Note: the PDK is modified. The flow below ran on ASAP7 with modified .lib files, in which the cells' delays, pin capacitances and power were randomly rescaled. The results are therefore not those of the original ASAP7. The other PDK files (.lef, .gds, wire RC) are unchanged.

`config.mk`:
```
export PLATFORM = asap7
export DESIGN_NAME = mem_arbiter
export DESIGN_NICKNAME = d
export VERILOG_FILES = /design/src/rtl/mem_arbiter.sv
export SDC_FILE = /design/constraint.sdc
export NUM_CORES = 1
export LEC_CHECK = 0
export BUFFER_PORTS_ARGS = -buffer_cell BUFx2_ASAP7_75t_R
export CORE_MARGIN = 1
export CORE_UTILIZATION = 40
export CORNER = TC
export CTS_BUF_LIST = BUFx16f_ASAP7_75t_R
export DETAILED_ROUTE_END_ITERATION = 8
export PLACE_DENSITY = 0.64
export SYNTH_ARGS = -nofsm -noshare
export SYNTH_HDL_FRONTEND = slang
export SYNTH_SLANG_ARGS = --single-unit
export TC_NLDM_LIB_FILES = /design/modified/asap7sc7p5t_AO_RVT_TT_nldm_211120.lib /design/modified/asap7sc7p5t_INVBUF_RVT_TT_nldm_220122.lib /design/modified/asap7sc7p5t_OA_RVT_TT_nldm_211120.lib /design/modified/asap7sc7p5t_SIMPLE_RVT_TT_nldm_211120.lib /design/modified/asap7sc7p5t_SEQ_RVT_TT_nldm_220123.lib
```
`constraint.sdc`:
```
# times in ps, capacitances in fF
create_clock -name clk -period 365 [get_ports clk]
set_input_delay 54.75 -clock clk [delete_from_list [all_inputs] [get_ports clk]]
set_output_delay 54.75 -clock clk [all_outputs]
set_load 0.5 [all_outputs]
```
`src/rtl/mem_arbiter.sv`:
```
// Two-port (instruction/data) round-robin arbiter in front of a single-cycle memory.
// Optional misalignment trapping on the data port: define MEM_ARB_MISALIGN_CHECK_EN.
module mem_arbiter #(
  parameter bit DATA_FIRST = 1'b1
) (
  input  logic        clk,
  input  logic        rst,
  input  logic        if_req,
  input  logic [31:0] if_addr,
  output logic [31:0] if_rdata,
  output logic        if_ack,
  input  logic        d_req,
  input  logic        d_we,
  input  logic [31:0] d_addr,
  input  logic [31:0] d_wdata,
  input  logic [1:0]  d_size,
  input  logic        d_sign,
  output logic [31:0] d_rdata,
  output logic        d_ack,
  output logic        d_err,
  output logic [31:0] m_addr,
  output logic [31:0] m_wdata,
  output logic        m_we,
  output logic [3:0]  m_be,
  output logic        m_sign,
  input  logic [31:0] m_rdata
);

  typedef enum logic [1:0] {
    IDLE   = 2'd0,
    ACCESS = 2'd1,
    DONE   = 2'd2
  } state_t;

  state_t state_r;
  logic   last_data_r;
  logic   gnt_data_r;
  logic   we_r;
  logic   err_r;
  logic   pick_data_s;
  logic   any_req_s;
  logic   d_mis_s;
  logic [3:0] d_be_s;

  function automatic logic [3:0] lane_be(input logic [1:0] size, input logic [1:0] lo);
    logic [3:0] be;
    case (size)
      2'b00: begin
        case (lo)
          2'b00:   be = 4'b0001;
          2'b01:   be = 4'b0010;
          2'b10:   be = 4'b0100;
          2'b11:   be = 4'b1000;
          default: be = 4'b0000;
        endcase
      end
      2'b01:   be = lo[1] ? 4'b1100 : 4'b0011;
      default: be = 4'b1111;
    endcase
    return be;
  endfunction

  function automatic logic misaligned(input logic [1:0] size, input logic [1:0] lo);
    logic mis;
    case (size)
      2'b00:   mis = 1'b0;
      2'b01:   mis = lo[0];
      default: mis = (lo != 2'b00);
    endcase
    return mis;
  endfunction

  // Grant selection: on a tie the port not served last wins.
  always_comb begin
    any_req_s   = if_req | d_req;
    pick_data_s = d_req & (~if_req | ~last_data_r);
    d_be_s      = lane_be(d_size, d_addr[1:0]);
`ifdef MEM_ARB_MISALIGN_CHECK_EN
    d_mis_s     = misaligned(d_size, d_addr[1:0]);
`else
    d_mis_s     = 1'b0;
`endif
  end

  // Access sequencer with all outputs registered.
  always_ff @(posedge clk) begin
    if (rst) begin
      state_r     <= IDLE;
      last_data_r <= ~DATA_FIRST;
      gnt_data_r  <= 1'b0;
      we_r        <= 1'b0;
      err_r       <= 1'b0;
      if_rdata    <= 32'h0;
      if_ack      <= 1'b0;
      d_rdata     <= 32'h0;
      d_ack       <= 1'b0;
      d_err       <= 1'b0;
      m_addr      <= 32'h0;
      m_wdata     <= 32'h0;
      m_we        <= 1'b0;
      m_be        <= 4'b0000;
      m_sign      <= 1'b0;
    end else begin
      case (state_r)
        IDLE: begin
          if (any_req_s) begin
            state_r     <= ACCESS;
            gnt_data_r  <= pick_data_s;
            last_data_r <= pick_data_s;
            if (pick_data_s) begin
              m_addr  <= d_addr;
              m_wdata <= d_wdata;
              m_we    <= d_we & ~d_mis_s;
              m_be    <= d_mis_s ? 4'b0000 : d_be_s;
              m_sign  <= d_sign;
              we_r    <= d_we;
              err_r   <= d_mis_s;
            end else begin
              m_addr  <= if_addr;
              m_wdata <= 32'h0;
              m_we    <= 1'b0;
              m_be    <= 4'b1111;
              m_sign  <= 1'b0;
              we_r    <= 1'b0;
              err_r   <= 1'b0;
            end
          end else begin
            state_r <= IDLE;
          end
        end
        ACCESS: begin
          state_r <= DONE;
          m_addr  <= 32'h0;
          m_wdata <= 32'h0;
          m_we    <= 1'b0;
          m_be    <= 4'b0000;
          m_sign  <= 1'b0;
          if (gnt_data_r) begin
            d_ack   <= 1'b1;
            d_err   <= err_r;
            d_rdata <= (we_r | err_r) ? 32'h0 : m_rdata;
          end else begin
            if_ack   <= 1'b1;
            if_rdata <= m_rdata;
          end
        end
        DONE: begin
          state_r  <= IDLE;
          if_ack   <= 1'b0;
          if_rdata <= 32'h0;
          d_ack    <= 1'b0;
          d_err    <= 1'b0;
          d_rdata  <= 32'h0;
        end
        default: begin
          state_r <= IDLE;
        end
      endcase
    end
  end

endmodule

```
`asap7_excerpts/config.mk`:
```
# From asap7/config.mk (excerpt)
# A value set with ?= is a default, which the design's own settings replace.
export DONT_USE_CELLS          = *x1p*_ASAP7* *xp*_ASAP7*
export DONT_USE_CELLS          += SDF* ICG*
export PLACE_DENSITY ?= 0.60
export MIN_ROUTING_LAYER       ?= M2
export MIN_CLK_ROUTING_LAYER   ?= M4
export MAX_ROUTING_LAYER       ?= M7
```
`asap7_excerpts/tech.lef`:
```
# From asap7/lef/asap7_tech_1x_201209.lef (excerpt)
LAYER M1
  TYPE ROUTING ;
  DIRECTION VERTICAL ;
  PITCH 0.036 ;
  WIDTH 0.018 ;
END M1
LAYER M2
  TYPE ROUTING ;
  DIRECTION HORIZONTAL ;
  WIDTH 0.018 ;
  PITCH 0.045 0.036 ;
END M2
LAYER M3
  TYPE ROUTING ;
  DIRECTION VERTICAL ;
  PITCH 0.036 ;
  WIDTH 0.018 ;
END M3
LAYER M4
  TYPE ROUTING ;
  DIRECTION HORIZONTAL ;
  PITCH 0.048 ;
  WIDTH 0.024 ;
END M4
LAYER M5
  TYPE ROUTING ;
  DIRECTION VERTICAL ;
  PITCH 0.048 ;
  WIDTH 0.024 ;
END M5
LAYER M6
  TYPE ROUTING ;
  DIRECTION HORIZONTAL ;
  PITCH 0.064 ;
  WIDTH 0.032 ;
END M6
LAYER M7
  TYPE ROUTING ;
  DIRECTION VERTICAL ;
  PITCH 0.064 ;
  WIDTH 0.032 ;
  TYPE ROUTING ;
  DIRECTION VERTICAL ;
END M7
# From asap7/lef/asap7sc7p5t_28_R_1x_220121a.lef (excerpt)
SITE asap7sc7p5t
  CLASS CORE ;
  SIZE 0.054 BY 0.270 ;
END asap7sc7p5t
```
`asap7_excerpts/setRC.tcl`:
```
# From asap7/setRC.tcl (excerpt)
# kohm/um and fF/um, for estimates until the routed wires are extracted.
set_layer_rc -layer M2 -resistance 4.62311E-02 -capacitance 1.84542E-01
set_layer_rc -layer M3 -resistance 3.63251E-02 -capacitance 1.53955E-01
set_layer_rc -layer M4 -resistance 2.03083E-02 -capacitance 1.89434E-01
set_layer_rc -layer M5 -resistance 1.93005E-02 -capacitance 1.71593E-01
set_layer_rc -layer M6 -resistance 1.18619E-02 -capacitance 1.76146E-01
set_layer_rc -layer M7 -resistance 1.25311E-02 -capacitance 1.47030E-01
set_wire_rc -signal -resistance 3.23151E-02 -capacitance 1.73323E-01
set_wire_rc -clock -resistance 5.13971E-02 -capacitance 1.44549E-01
```
`asap7_excerpts/modified/cells.lib`:
```
/* modified .lib: these are not the original PDK's values */
/* An excerpt, not the whole library; the values are the modified ones that the flow read. It holds,
   for a selection of cell families, the type with the most total area after synthesis of the first
   run. Some cells of the worst setup path after synthesis of the first run are included. Some of
   that path's arcs have their delay table, with only the index points near the path's slews and
   loads. Where several tables fit an arc's edges, the slowest sets its delay; tables that set no
   delay on this path are left out. The other tables are samples, cut to their first index points.
   Units and nominal conditions, the same in each file, are given once. Other cells, attributes and
   tables are omitted. */
/* /design/modified/asap7sc7p5t_AO_RVT_TT_nldm_211120.lib (modified) */
library (asap7sc7p5t_AO_RVT_TT_nldm_211120) {
  delay_model : table_lookup;
  capacitive_load_unit (1,ff);
  leakage_power_unit : "1pW";
  time_unit : "1ps";
  voltage_unit : "1V";
  nom_voltage : 0.7;
  lu_table_template (delay_template_7x7_x1) {
    variable_1 : input_net_transition;
    variable_2 : total_output_net_capacitance;
  }
  power_lut_template (power_template_7x7_x1) {
    variable_1 : input_transition_time;
    variable_2 : total_output_net_capacitance;
  }
  cell (AO21x1_ASAP7_75t_R) {
    area : 0.08748;
    pin (Y) {
      direction : output;
      function : "(A1 * A2) + (B)";
      timing () {
        related_pin : "A2";
        timing_sense : positive_unate;
        timing_type : combinational;
        cell_fall (delay_template_7x7_x1) {
          index_1 ("10, 20");
          index_2 ("0.72, 1.44");
          values ( \
            "29.6685, 34.0779", \
            "34.0744, 38.4716" \
          );
        }
      }
    }
    pin (A1) {
      direction : input;
      capacitance : 0.533784;
    }
    pin (A2) {
      direction : input;
      capacitance : 0.547219;
    }
    pin (B) {
      direction : input;
      capacitance : 0.547908;
    }
  }
  cell (AO32x1_ASAP7_75t_R) {
    area : 0.11664;
    leakage_power () {
      value : 83.2636;
    }
    pin (Y) {
      direction : output;
      function : "(A1 * A2 * A3) + (B1 * B2)";
      internal_power () {
        related_pin : "B2";
        when : "(!A1 * !A2 * !A3 * B1)";
        rise_power (power_template_7x7_x1) {
          index_1 ("5, 10");
          index_2 ("0.72, 1.44, 2.88");
          values ( \
            "0.117116, 0.121363, 0.12574", \
            "0.114238, 0.118437, 0.122924" \
          );
        }
      }
    }
    pin (A1) {
      direction : input;
      capacitance : 0.482303;
    }
    pin (A2) {
      direction : input;
      capacitance : 0.400197;
    }
    pin (A3) {
      direction : input;
      capacitance : 0.446714;
    }
    pin (B1) {
      direction : input;
      capacitance : 0.425329;
    }
    pin (B2) {
      direction : input;
      capacitance : 0.385088;
    }
  }
}
/* /design/modified/asap7sc7p5t_INVBUF_RVT_TT_nldm_220122.lib (modified) */
library (asap7sc7p5t_INVBUF_RVT_TT_nldm_211120) {
  lu_table_template (delay_template_7x7_x1) {
    variable_1 : input_net_transition;
    variable_2 : total_output_net_capacitance;
  }
  power_lut_template (power_template_7x7_x1) {
    variable_1 : input_transition_time;
    variable_2 : total_output_net_capacitance;
  }
  cell (BUFx2_ASAP7_75t_R) {
    area : 0.0729;
    leakage_power () {
      value : 70.9415;
    }
    pin (Y) {
      direction : output;
      function : "A";
      internal_power () {
        related_pin : "A";
        rise_power (power_template_7x7_x1) {
          index_1 ("5, 10");
          index_2 ("1.44, 2.88");
          values ( \
            "0.189434, 0.198493", \
            "0.185461, 0.193768" \
          );
        }
      }
    }
    pin (A) {
      direction : input;
      capacitance : 0.464823;
    }
  }
  cell (BUFx3_ASAP7_75t_R) {
    area : 0.08748;
    pin (Y) {
      direction : output;
      function : "A";
      timing () {
        related_pin : "A";
        timing_sense : positive_unate;
        timing_type : combinational;
        cell_fall (delay_template_7x7_x1) {
          index_1 ("10, 20");
          index_2 ("2.88, 5.76");
          values ( \
            "22.623, 26.756", \
            "26.66, 30.7701" \
          );
        }
      }
    }
    pin (A) {
      direction : input;
      capacitance : 0.547743;
    }
  }
  cell (INVx1_ASAP7_75t_R) {
    area : 0.04374;
    leakage_power () {
      value : 41.4386;
    }
    pin (Y) {
      direction : output;
      function : "!A";
      timing () {
        related_pin : "A";
        timing_sense : negative_unate;
        timing_type : combinational;
        cell_rise (delay_template_7x7_x1) {
          index_1 ("5, 10, 20");
          index_2 ("0.72, 1.44, 2.88");
          values ( \
            "6.69994, 9.54601, 15.1082", \
            "8.43838, 11.2674, 16.7935", \
            "11.2454, 14.8105, 20.5297" \
          );
        }
      }
    }
    pin (A) {
      direction : input;
      capacitance : 0.564134;
    }
  }
}
/* /design/modified/asap7sc7p5t_OA_RVT_TT_nldm_211120.lib (modified) */
library (asap7sc7p5t_OA_RVT_TT_nldm_211120) {
  lu_table_template (delay_template_7x7_x1) {
    variable_1 : input_net_transition;
    variable_2 : total_output_net_capacitance;
  }
  cell (OA211x2_ASAP7_75t_R) {
    area : 0.11664;
    leakage_power () {
      value : 145.77;
    }
    pin (Y) {
      direction : output;
      function : "(A1 * B * C) + (A2 * B * C)";
      timing () {
        related_pin : "C";
        timing_sense : positive_unate;
        timing_type : combinational;
        when : "(A1 * A2 * B)";
        cell_fall (delay_template_7x7_x1) {
          index_1 ("10, 20, 40");
          index_2 ("1.44, 2.88");
          values ( \
            "46.3775, 51.2717", \
            "50.5248, 55.4137", \
            "59.7288, 64.6105" \
          );
        }
      }
    }
    pin (A1) {
      direction : input;
      capacitance : 0.434402;
    }
    pin (A2) {
      direction : input;
      capacitance : 0.460048;
    }
    pin (B) {
      direction : input;
      capacitance : 0.350493;
    }
    pin (C) {
      direction : input;
      capacitance : 0.359964;
    }
  }
}
/* /design/modified/asap7sc7p5t_SIMPLE_RVT_TT_nldm_211120.lib (modified) */
library (asap7sc7p5t_SIMPLE_RVT_TT_nldm_211120) {
  lu_table_template (delay_template_7x7_x1) {
    variable_1 : input_net_transition;
    variable_2 : total_output_net_capacitance;
  }
  cell (AND2x2_ASAP7_75t_R) {
    area : 0.08748;
    leakage_power () {
      value : 107.846;
    }
    pin (Y) {
      direction : output;
      function : "(A * B)";
      timing () {
        related_pin : "B";
        timing_sense : positive_unate;
        timing_type : combinational;
        cell_fall (delay_template_7x7_x1) {
          index_1 ("10, 20");
          index_2 ("1.44, 2.88, 5.76");
          values ( \
            "21.3188, 24.5238, 29.9776", \
            "25.1037, 28.2878, 33.7567" \
          );
        }
      }
    }
    pin (A) {
      direction : input;
      capacitance : 0.372161;
    }
    pin (B) {
      direction : input;
      capacitance : 0.405268;
    }
  }
  cell (NAND2x1_ASAP7_75t_R) {
    area : 0.08748;
    leakage_power () {
      value : 58.3907;
    }
    pin (Y) {
      direction : output;
      function : "(!A) + (!B)";
      timing () {
        related_pin : "A";
        timing_sense : negative_unate;
        timing_type : combinational;
        cell_rise (delay_template_7x7_x1) {
          index_1 ("5, 10");
          index_2 ("0.72, 1.44");
          values ( \
            "10.0658, 12.9411", \
            "11.7297, 14.6994" \
          );
        }
      }
    }
    pin (A) {
      direction : input;
      capacitance : 0.980281;
    }
    pin (B) {
      direction : input;
      capacitance : 0.980428;
    }
  }
  cell (NOR2x1_ASAP7_75t_R) {
    area : 0.08748;
    leakage_power () {
      value : 59.9058;
    }
    pin (Y) {
      direction : output;
      function : "(!A * !B)";
      timing () {
        related_pin : "A";
        timing_sense : negative_unate;
        timing_type : combinational;
        cell_rise (delay_template_7x7_x1) {
          index_1 ("5, 10");
          index_2 ("0.72, 1.44, 2.88");
          values ( \
            "11.4902, 14.9637, 21.8065", \
            "13.3517, 16.8526, 23.731" \
          );
        }
      }
    }
    pin (A) {
      direction : input;
      capacitance : 0.931265;
    }
    pin (B) {
      direction : input;
      capacitance : 0.945977;
    }
  }
  cell (OR3x1_ASAP7_75t_R) {
    area : 0.08748;
    leakage_power () {
      value : 46.4297;
    }
    pin (Y) {
      direction : output;
      function : "(A) + (B) + (C)";
      timing () {
        related_pin : "A";
        timing_sense : positive_unate;
        timing_type : combinational;
        cell_rise (delay_template_7x7_x1) {
          index_1 ("5, 10");
          index_2 ("0.72, 1.44, 2.88");
          values ( \
            "17.1631, 21.1108, 28.6131", \
            "19.3247, 23.265, 30.7791" \
          );
        }
      }
    }
    pin (A) {
      direction : input;
      capacitance : 0.67432;
    }
    pin (B) {
      direction : input;
      capacitance : 0.630491;
    }
    pin (C) {
      direction : input;
      capacitance : 0.630817;
    }
  }
  cell (TIELOx1_ASAP7_75t_R) {
    area : 0.04374;
    leakage_power () {
      value : 1.25825;
    }
    pin (L) {
      direction : output;
      function : "0";
    }
  }
}
/* /design/modified/asap7sc7p5t_SEQ_RVT_TT_nldm_220123.lib (modified) */
library (asap7sc7p5t_SEQ_RVT_TT_nldm_220123) {
  lu_table_template (delay_template_7x7) {
    variable_1 : input_net_transition;
    variable_2 : total_output_net_capacitance;
  }
  power_lut_template (passive_power_template_7x1) {
    variable_1 : input_transition_time;
  }
  cell (DFFHQNx1_ASAP7_75t_R) {
    area : 0.2916;
    leakage_power () {
      value : 117.166;
    }
    pin (QN) {
      direction : output;
      function : "IQN";
      timing () {
        related_pin : "CLK";
        timing_sense : non_unate;
        timing_type : rising_edge;
        cell_fall (delay_template_7x7) {
          index_1 ("5, 10, 20");
          index_2 ("1.44, 2.88, 5.76");
          values ( \
            "48.0976, 55.9977, 67.8026", \
            "49.7482, 57.6489, 69.4543", \
            "52.8574, 60.7566, 72.5649" \
          );
        }
      }
    }
    pin (CLK) {
      direction : input;
      capacitance : 0.422515;
      internal_power () {
        when : "(!D * !QN)";
        fall_power (passive_power_template_7x1) {
          index_1 ("5, 10, 20");
          values ( \
            "0.591052, 0.587517, 0.581441" \
          );
        }
      }
    }
    pin (D) {
      direction : input;
      capacitance : 0.497352;
    }
    ff (IQN,IQNN) {
      clocked_on : "CLK";
      next_state : "!D";
    }
  }
}
```
(results with the modified .lib)
# Yosys cells after proc, flatten, opt, wreduce, memory -nomap -nowiden
# Index checks and enable logic that the tools add are counted.
classes:
  n_eq_ne: 9
  n_mux: 31
  bitwise: 5
  reduce_logical: 9
op_table:
  columns: ["operator", "n"]
  rows:
  - ["$pmux W32 S2", 4]
  - ["$mux W32", 7]
  - ["$pmux W4 S2", 2]
  - ["$pmux W4 S4", 1]
  - ["$mux W4", 3]
  - ["$pmux W1 S2", 5]
  - ["$mux W1", 8]
  - ["$reduce_and A2 Y1", 4]
  - ["$eq A2 B1 Y1 const B", 3]
  - ["$eq A2 B2 Y1 const B", 3]
  - ["$logic_not A2 Y1", 3]
  - ["$ne A2 B2 Y1 const B", 3]
  - ["$pmux W2 S2", 1]
  - ["$reduce_bool A2 Y1", 2]
  - ["$not A1 Y1", 2]
  - ["$or A1 B1 Y1", 2]
  - ["$and A1 B1 Y1", 1]
word_totals:
  regBits: 141
  inputBits: 136
  out_inout_bits: 137
  wordCells: 67

# Logic depth before layout (Yosys ltp)
# Gate-level depths: netlist of the first run.
logic_depth:
  word_depth: 6
  ltp_mapped: 7
  mapped_depth_nobuf: 4

# Worst setup path before layout of the first run
# Ideal clock, no wire load.
synth_timing:
  path_kind: "reg2reg"
  from: "register state_r[0]"
  to: "register we_r"
  setup_ps: 5.1
  t_arrival_ps: 243.6
  t_required_ps: 359.9
  path_slack_ps: 116.3
  stages_incl_launch_ff: 6
  n_path_buf: 1
  synth_period_minus_slack_ps: 248.7
  path_cell_list: "DFFHQNx1 -> OA211x2 -> BUFx3 -> OA211x2 -> AO21x1 -> AND2x2"
synth_via:
  elab_chain_len: 2
synth_lines:
  columns: ["item", "line", "source"]
  rows:
  - ["from (decl)", "35", "state_t state_r;"]
  - ["from (signal assigned)", "88", "state_r <= IDLE;"]
  - ["from (signal assigned)", "107", "state_r <= ACCESS;"]
  - ["from (signal assigned)", "128", "state_r <= IDLE;"]
  - ["$logic_not A2 Y1", "104", "case (state_r)"]
  - ["$reduce_and A2 Y1 (no line)", null, null]
  - ["to (signal assigned)", "116", "we_r <= d_we;"]
  - ["to (decl)", "38", "logic we_r;"]
# Every way passes these cells.
# A chain may end at the register's enable or synchronous reset.

# Final worst setup path of the first run
layout_timing:
  from: "register state_r[1]"
  to: "register if_rdata[20]"
layout_via:
  elab_chain_len: 3
  word_cells_on_any_way: 6
  cone_classes: "3 x eq/ne; 1 x mux; 2 x reduce/logical"
layout_lines:
  columns: ["item", "line", "source"]
  rows:
  - ["$eq A2 B1 Y1 / $eq A2 B2 Y1 (equally long branches)", "104", null]
  - ["$ne A2 B2 Y1 (no line) / $reduce_bool A2 Y1 (equally long branches)", null, null]
  - ["$reduce_and A2 Y1 (no line)", null, null]
  - ["to (signal assigned)", "144", "if_rdata <= m_rdata;"]
  - ["to (decl)", "10", "output logic [31:0] if_rdata,"]
# Several ways; a longest one is shown, not always the timed one.

# The excerpt's cells in the synthesized netlist of the first run
synth_cells_by_type:
  columns: ["cell_type", "n", "area_um2"]
  rows:
  - ["DFFHQNx1", 140, 40.824]
  - ["AO32x1", 83, 9.681]
  - ["BUFx2", 91, 6.634]
  - ["INVx1", 141, 6.167]
  - ["OA211x2", 34, 3.966]
  - ["OR3x1", 42, 3.674]
  - ["NAND2x1", 39, 3.412]
  - ["AND2x2", 35, 3.062]
  - ["AO21x1", 33, 2.887]
  - ["BUFx3", 25, 2.187]
  - ["NOR2x1", 8, 0.700]
  - ["TIELOx1", 1, 0.044]
  - ["other types (11)", 90, 10.177]
  - ["all cells", 762, 93.414]

# Cell delays on the worst setup path before layout of the first run
# Ideal clock, no wire load.
synth_launch:
  path_kind: "reg2reg"
  launch_clock_arrival_ps: 0.0
synth_arcs:
  columns: ["cell_type", "pins", "edges", "in_slew_ps", "output_load_fF", "arc_delay_ps"]
  rows:
  - ["DFFHQNx1", "CLK to QN", "rise to fall", 0.0, 3.79, 58.1]
  - ["OA211x2", "C to Y", "fall to fall", 38.7, 1.31, 58.7]
  - ["BUFx3", "A to Y", "fall to fall", 18.2, 4.61, 28.4]
  - ["OA211x2", "C to Y", "fall to fall", 16.6, 1.04, 47.7]
  - ["AO21x1", "A2 to Y", "fall to fall", 17.1, 0.41, 30.9]
  - ["AND2x2", "B to Y", "fall to fall", 11.6, 0.49, 19.8]
synth_path_end:
  t_arrival_ps: 243.6
  t_required_ps: 359.9
  path_slack_ps: 116.3

(results with the modified .lib)
==> flow_summary_export.csv, run 1 <==
group,metric,value,unit
sta,layout_min_cycle_time,319,ps
synth,synth_cells,762,
critical_path,critPathTopFamily,"simple AND/OR/NAND/NOR gates",
synth,syn_nets,898,
critical_path,start_kind,"register",
critical_path,crit_buf_inv,1,
drt,route.detailed.drc,0,
synth,yosys_register_bits,140,
critical_path,critPathMaxStageDelay,75,ps
sta,tightest_slew,183,ps
global_route,grt_overflow,0,
global_route,grt_pass1_wl,3440,um
floorplanning,chipWidth,17.3,um
drt,first_pass_iters,4,
sta,grt_setup_unrepaired,"false",
sta,relSlewSlack,42.8,%
drt,vias,7227,
sta,setup_violations,0,
power,power.total,1.26,mW
power,vdd_drop_max,4.92,mV
power,combPwrFrac,13.5,%
run,max_cap_viol_count,0,
final_layout,utilization,50.1,%
power,p_switching,0.303,mW
critical_path,crit_fanout,40,
critical_path,crit_type,"register to register",
critical_path,cp_cell_sequence,"INVx1 > AND2x4 > NOR3x2 > AO32x1",
sta,finalCritPeriodShare,87.4,%
floorplanning,die_area,299,um2
synth,yosysSeqAreaShare,43.7,%
critical_path,setup.worst_path.end_class,"register",
clock_tree,htree_num_levels,4,
sta,skew,4.79,ps
drt,wl,2260,um
floorplanning,core-area,230,um2
final_layout,fillers,1210,
critical_path,reg2reg_depth,4,
clock_tree,clkTransAtPathRegs,13,ps
power,seqPwrFrac,41.1,%
clock_tree,clk_latency,62,ps
clock_tree,cts_setup_buffers,0,
critical_path,cp.arrival,371,ps
clock_tree,cts_resized,0,
drt,avgRoutedWirePerCell,2.12,um
critical_path,r2r_slack,46,ps
min_path,hp-class,"input pin to register",
min_path,whs_path_depth,3,
power,powerDensity,10900,nW/um2
floorplanning,die_h,17.3,um
power,leakagePower,64.6,nW
synth,netlist_area,93.4,um2
sta,setup-tns-final,0,ps
final_layout,multiInputGateArea,36.6,um2
critical_path,crit_slowest_cell,"NOR3x2",
global_route,grt_usage,8.92,%
sta,finalHoldViolCount,0,
drt,via_per_inst,6.77,
global_route,grt_pass1_vias,6674,
synth,synth.avg_cell_area,0.123,um2
synth,ys.warnings.count,1,
final_layout,regArea,40.8,um2
final_layout,final_nets,1079,
power,switching_share,24.1,%
drt,drt_iter0_drc,206,
place,dp.final_hpwl,1570,um
status,status,"finished, final reports clean",
floorplanning,initial_utilization,40.6,%
sta,timing.fmax,3130,MHz
drt,antenna_left,0,
global_route,grt_max_degree,71,
final_layout,final_layout_size_suffix_gt1_share,43.0,%
sta,slew_violations,0,
place,io_buffers,271,
clock_tree,hold_buffers,0,
clock_tree,cts_tree,"done",
floorplanning,ios,273,
final_layout,syn2layout_area_growth,23.4,%
clock_tree,cts-root-buf,"BUFx16f",
power,clockPowerShare,45.4,%
place,place_congestion,0.547,
power,p_int,0.955,mW
critical_path,critical_path_required,417,ps
final_layout,antenna_cells,0,
floorplanning,num_rows,56,
clock_tree,cts_buffer_depth,2,
clock_tree,cts.sinks,140,
critical_path,path_depth,4,
clock_tree,cts_buffers,17,
synth,synth_cell_types,23,
==> worst reg2reg max path, delay by kind of cell, from the launching register on <==
family	cells	stage delay, ps
DFF	1	64
buffers and inverters	1	27
AOI/OAI and AO/OA	1	81
and+or+nand+nor	2	139
==> cell usage in the layout, fill, tap and decap left out, types with 11 or more instances in the layout <==
cell,instances
OA211x2,34
OA21x2,19
INVx1,140
BUFx2,271
AO32x1,83
BUFx3,11
AND2x2,35
BUFx16f,17
AO21x1,33
DFFHQNx1,140
NAND2x1,39
OR3x1,42
AOI21x1,39
==> cell families after synthesis <==
kind of cell / count (synthesis) / synth area share, %
and+or+nand+nor: 144 / 14.0
AOI/OAI and AO/OA: 212 / 25.2
DFF: 140 / 43.7
buffers and inverters: 265 / 17.1
other: 1 / 0.0468
==> synth_stat cells <==
cell	n	share of area [%]
AND2x2	35	3.3
AND2x4	2	0.31
AND3x1	7	0.66
AND4x1	10	1.1
AO21x1	33	3.1
AO21x2	1	0.11
AO22x1	2	0.28
AO32x1	83	10
AOI21x1	39	4.9
BUFx2	91	7.1
BUFx3	25	2.3
BUFx6f	6	0.94
DFFHQNx1	140	44
INVx1	141	6.6
INVx2	2	0.12
NAND2x1	39	3.7
NOR2x1	8	0.75
NOR3x2	1	0.31
OA211x2	34	4.2
OA21x2	19	2.1
OAI21x1	1	0.12
OR3x1	42	3.9
TIELOx1	1	0.047
==> registers in the layout, summed over array words and instances, names as in the netlist <==
signal / cells
if_rdata: 32
m_we: 1
m_wdata: 32
d_ack: 1
state_r: 2
d_rdata: 32
if_ack: 1
m_be: 4
m_sign: 1
we_r: 1
m_addr: 32
gnt_data_r: 1
==> metrics by stage <==
| stage | instances | hold slack, ps | cell area, um2 | worst slack [ps] |
|---|---|---|---|---|
| 3_5_place_dp | 1036 | 69.3 | 108 | 49.6 |
| 6_report | 1068 | 25.2 | 115 | 46.0 |
| 2_1_floorplan | 762 | 65.2 | 93.4 | 116 |
| 4_1_cts | 1068 | 24.3 | 115 | 53.9 |
| 3_3_place_gp | 1036 | 68.7 | 108 | 54.0 |
| 5_1_grt | 1068 | 23.9 | 115 | 35.0 |
==> final timing paths <==
check,startpoint,endpoint
setup / recovery,state_r[1],if_rdata[20]
hold / removal,m_rdata[19],d_rdata[19]
setup reg to reg,state_r[1],if_rdata[20]
hold reg to reg,if_rdata[29],if_rdata[29]
==> power groups by stage <==
stage	combinational, mW	sequential [mW]	clock (mW)
final	0.170	0.518	0.571
after global routing	0.180	0.518	0.592
after CTS	0.171	0.518	0.577
after detailed placement	0.171	0.531	0
after global placement	0.171	0.530	0
after floorplan	0.128	0.529	0
==> layer usage <==
layer / routed length (um) / part of all wire (%) / GRT usage, %
M3: 915 / 40 / 14.5
M5: 108 / 4.8 / 3.00
M6: 0 / 0 / 0
M7: 0 / 0 / 0
M2: 918 / 41 / 20.9
M4: 319 / 14 / 6.11
==> cell type report <==
| class | instances | area share, % |
|---|---|---|
| Clock buffer | 17 | 4.73 |
| Clock inverter | 15 | 1.61 |
| Inverter | 143 | 5.46 |
| Multi-Input combinational cell | 356 | 31.7 |
| Sequential cell | 140 | 35.4 |
| Tap cell | 112 | 2.83 |
| Tie cell | 1 | 0.0379 |
| Timing Repair Buffer | 284 | 18.2 |
Note: power is estimated with default switching activity, not from simulation.
==> run 2: changes to the inputs <==
CORE_UTILIZATION = 45   (was 40)
PLACE_DENSITY = 0.71   (was 0.64)
REMOVE_ABC_BUFFERS = 1   (was unset)
(results with the modified .lib)
==> run 2 against run 1 <==
Against the previous run: worst hold slack gained 2.8 ps; flip-flop and latch count unchanged; maximum frequency rose by 7.6%; routed wire length down 0.35%; global-route usage increased by 1.1 points; clock power decreased by 3%; total power decreased by 1.1%; sequential share of layout area is 0.21 points higher; clock skew up 1.1 ps; largest power group unchanged.
==> flow_summary_export.csv, run 2 (synthesized netlist as in run 1, its figures left out) <==
group,metric,value,unit
status,status,"finished, final reports clean",
critical_path,critical_path_required,416,ps
final_layout,layout_commonest_cell,"BUFx2",
final_layout,syn2layout_area_growth,22.7,%
critical_path,critPathMaxStageDelay,63,ps
floorplanning,num_rows,53,
global_route,grt_max_degree,83,
place,place_congestion,0.559,
sta,tightest_slew,159,ps
global_route,grt_usage,10.0,%
drt,avgRoutedWirePerCell,2.12,um
final_layout,fillers,1125,
critical_path,startpoint,"state_r[1]",
clock_tree,htree_num_levels,4,
critical_path,setup.worst_path.end_class,"register",
place,io_buffers,271,
drt,antenna_left,0,
clock_tree,cts_buffer_depth,2,
drt,wl_m4,398,um
critical_path,r2r_slack,68,ps
sta,setup_violations,0,
floorplanning,die_area,269,um2
critical_path,start_kind,"register",
critical_path,crit_slowest_cell,"DFFHQNx1",
power,leakagePower,64.5,nW
sta,fin_hold_ws,28.0,ps
clock_tree,cts.sinks,140,
drt,vias,7368,
critical_path,reg2reg_depth,5,
critical_path,crit_fanout,39,
sta,slew_violations,0,
sta,setup-tns-final,0,ps
sta,finalCritPeriodShare,81.3,%
critical_path,rr_startpoint,"state_r[1]",
drt,route.detailed.drc,0,
sta,grt_setup_unrepaired,"false",
final_layout,antenna_cells,0,
power,powerDensity,10900,nW/um2
floorplanning,chipWidth,16.4,um
drt,drt-m2-wl,832,um
place,dp.final_hpwl,1570,um
global_route,grt_pass1_vias,6906,
power,power.total,1.24,mW
drt,first_pass_iters,4,
clock_tree,cts_buffers,17,
clock_tree,hold_buffers,0,
drt,wl_m3,922,um
final_layout,final_nets,1079,
sta,skew,5.94,ps
critical_path,crit_type,"register to register",
clock_tree,clk_latency,62,ps
drt,wl,2250,um
power,vdd_drop_max,4.61,mV
sta,timing.fmax,3370,MHz
clock_tree,cts_setup_buffers,0,
clock_tree,cts_resized,0,
final_layout,final_layout_size_suffix_gt1_share,43.0,%
floorplanning,core-area,206,um2
global_route,grt_overflow,0,
clock_tree,clkTransAtPathRegs,12,ps
global_route,grt_pass1_wl,3450,um
floorplanning,ios,273,
final_layout,layout_common_cells,"271 x BUFx2, 140 x INVx1, 140 x DFFHQNx1, 83 x AO32x1, 42 x OR3x1",
sta,layout_min_cycle_time,297,ps
floorplanning,die_h,16.4,um
critical_path,cp.arrival,348,ps
min_path,hp-class,"input pin to register",
critical_path,cp_cell_sequence,"INVx1 > AND2x4 > BUFx3 > NOR2x1 > AO22x1",
drt,via_per_inst,6.94,
sta,finalHoldViolCount,0,
drt,drt_iter0_drc,180,
critical_path,rr_endpoint,"d_ack",
critical_path,crit_end,"d_ack",
run,max_cap_viol_count,0,
sta,relSlewSlack,50.2,%
floorplanning,initial_utilization,45.4,%
clock_tree,cts-root-buf,"BUFx16f",
clock_tree,cts_tree,"done",
==> run 2: cell count changes in the layout (fill, tap and decap cells not counted), sizes merged <==
cell     delta
INV         +2
CKINVDC     -2
==> run 2: through the flow <==
step / cells / area (um2) / setup slack [ps] / util, %
after floorplan: 640 / 83.7 / -98.8 / -
after global placement: 1030 / 108 / 64.4 / 52.5
after detailed placement: 1030 / 108 / 62.0 / 52.5
after CTS: 1062 / 115 / 63.5 / 55.8
after global routing: 1062 / 115 / 48.0 / 55.8
final: 1062 / 115 / 68.4 / 55.8
==> run 2: worst max-delay path, delay by kind of cell (launching register included) <==
kind            cells  cell delay (ps)
simple gates        2               77
compound gates      1               57
buf+inv             2               87
flops               1               63
==> run 2: how the worst min path moves through the flow <==
stage                 startpoint            to  slack, ps  cells past startpoint
floorplan                    rst    d_rdata[0]         52                      1
global placement      state_r[1]    state_r[1]         69                      1
detailed placement  if_rdata[19]  if_rdata[19]         69                      2
CTS                  m_rdata[13]   d_rdata[13]         25                      3
global route         m_rdata[21]   d_rdata[21]         25                      3
finish                m_rdata[1]    d_rdata[1]         28                      3
==> run 2: layer usage <==
| layer | track usage, % | share of wire [%] |
|---|---|---|
| M4 | 7.63 | 18 |
| M5 | 3.42 | 4.5 |
| M3 | 16.7 | 41 |
| M7 | 0 | 0 |
| M2 | 22.4 | 37 |
| M6 | 0 | 0 |
==> run 2: area by class of cell <==
class	instances	area (um2)	area share (%)
Sequential cell	140	40.8	35.6
Multi-Input combinational cell	356	36.6	31.9
Timing Repair Buffer	284	21.1	18.4
Inverter	143	6.30	5.49
Clock buffer	17	5.45	4.76
Tap cell	106	3.09	2.70
Clock inverter	15	1.22	1.07
Tie cell	1	0.0437	0.0382
==> run 2: where the power goes <==
part,internal [mW],switching [mW],total [mW],leakage [nW]
clock network,0.357,0.198,0.555,5.64
logic,0.0871,0.0844,0.171,43.0
registers,0.510,0.00854,0.518,15.9
==> run 3: changes to the inputs <==
clock period = 310 ps   (was 365 ps; I/O delays follow)
(results with the modified .lib)
==> run 3 against run 2 <==
Against the previous run: cell count up 0.38%; first-iteration DRC count rose by 26%; combinational power is 19% higher; routed wire length fell by 0.49%; critical path depth shrank 1; flip-flop and latch count unchanged; sequential power increased by 18%; clock power grew 18%; register-to-register slack worse by 40 ps; maximum frequency up 5.3%; design area rose by 0.60%; global-route usage fell by 0.096 points; largest cell class unchanged.
==> flow_summary_export.csv, run 3 (synthesized netlist as in run 1, its figures left out) <==
group,metric,value,unit
status,status,"finished, final reports clean",
drt,avgRoutedWirePerCell,2.10,um
sta,slew_violations,0,
critical_path,crit_type,"register to register",
clock_tree,cts.sinks,140,
sta,setup-tns-final,0,ps
final_layout,fin_area,115,um2
drt,drt_iter0_drc,226,
drt,first_pass_iters,4,
sta,grt_setup_unrepaired,"false",
floorplanning,ios,273,
critical_path,critical_path_required,364,ps
critical_path,cp.arrival,336,ps
place,dp.final_hpwl,1610,um
critical_path,setup.worst_path.end_class,"register",
drt,vias,7350,
sta,finalCritPeriodShare,90.9,%
clock_tree,cts_setup_buffers,0,
final_layout,final_nets,1083,
run,max_cap_viol_count,0,
clock_tree,cts-root-buf,"BUFx16f",
drt,antenna_left,0,
floorplanning,num_rows,53,
critical_path,crit_fanout,36,
final_layout,utilization,56.1,%
clock_tree,htree_num_levels,4,
power,powerDensity,12700,nW/um2
critical_path,startpoint,"gnt_data_r",
critical_path,crit_end,"m_wdata[12]",
power,leakagePower,65.1,nW
floorplanning,initial_utilization,45.4,%
final_layout,antenna_cells,0,
sta,timing.fmax,3550,MHz
clock_tree,clkTransAtPathRegs,12,ps
final_layout,layout_common_cells,"271 x BUFx2, 140 x INVx1, 140 x DFFHQNx1, 83 x AO32x1, 42 x OR3x1",
critical_path,rr_endpoint,"m_wdata[12]",
final_layout,syn2layout_area_growth,23.4,%
sta,layout_min_cycle_time,282,ps
sta,setup_violations,0,
critical_path,r2r_slack,28,ps
final_layout,multiInputGateArea,36.6,um2
sta,tightest_slew,129,ps
drt,route.detailed.drc,0,
final_layout,layout_commonest_cell,"BUFx2",
sta,fin_hold_ws,19.4,ps
critical_path,rr_startpoint,"gnt_data_r",
floorplanning,die_area,269,um2
clock_tree,cts_buffers,17,
critical_path,reg2reg_depth,4,
global_route,grt_usage,9.94,%
floorplanning,core-area,206,um2
sta,finalHoldViolCount,0,
final_layout,regArea,40.8,um2
floorplanning,die_h,16.4,um
global_route,grt_max_degree,50,
place,place_area,109,um2
place,io_buffers,271,
floorplanning,chipWidth,16.4,um
drt,wl,2240,um
global_route,grt_pass1_vias,6894,
power,power.total,1.47,mW
clock_tree,clk_latency,60,ps
clock_tree,cts_buffer_depth,2,
sta,relSlewSlack,59.7,%
final_layout,fillers,1171,
place,place_congestion,0.561,
final_layout,final_layout_size_suffix_gt1_share,43.3,%
critical_path,start_kind,"register",
power,vdd_drop_max,5.03,mV
sta,skew,4.33,ps
global_route,grt_pass1_wl,3410,um
drt,via_per_inst,6.89,
min_path,hp-class,"input pin to register",
clock_tree,cts_tree,"done",
global_route,grt_overflow,0,
[run 3: worst min path at each step]
stage,from,end,slack [ps],cells after the start
2_1_floorplan,rst,d_rdata[0],44,1
3_3_place_gp,if_rdata[21],if_rdata[21],69,2
3_5_place_dp,if_rdata[27],if_rdata[27],69,2
4_1_cts,m_rdata[7],d_rdata[7],17,3
5_1_grt,m_rdata[1],d_rdata[1],16,3
6_report,m_rdata[7],d_rdata[7],19,3
[run 3: worst max-delay path: stages (launching register included)]
cell and delay [ps]:
DFFHQNx1 56, BUFx6f 37, OA21x2 77, AO32x1 73, AND2x2 22
[run 3: per-stage QoR]
stage               instances  setup WS, ps
floorplan                 640          -154
global placement         1034          20.7
detailed placement       1034          15.7
CTS                      1066          12.1
global route             1066          12.3
finish                   1066          28.3
[run 3: report_power, final]
part	internal [mW]	total, mW	switching [mW]	leakage, nW
clock network	0.420	0.654	0.234	5.62
logic	0.105	0.204	0.0995	43.6
registers	0.600	0.610	0.00971	15.9
total	1.12	1.47	0.344	65.1
[run 3: area by class of cell]
cell class / instances / share of cell area, %
Clock buffer: 17 / 4.73
Tap cell: 106 / 2.68
Inverter: 143 / 5.46
Tie cell: 1 / 0.0379
Sequential cell: 140 / 35.4
Multi-Input combinational cell: 356 / 31.8
Timing Repair Buffer: 288 / 18.9
Clock inverter: 15 / 1.05
[run 3: what timing repair did]
| action | in CTS | in global routing |
|---|---|---|
| hold buffers | 0 | 0 |
| endpoints found under the hold margin | 0 | 0 |
| endpoints found under the setup margin | 0 | 1 |
| gates resized for setup | 0 | 1 |
[run 3: per-layer routing]
layer / routed length (um) / global-route usage (%) / vias up
M7: 0 / 0 / -
M6: 0 / 0 / 0
M5: 99 / 3.32 / 0
M4: 437 / 7.68 / 113
M3: 913 / 16.6 / 614
M2: 792 / 21.9 / 3740
M1: - / - / 2883
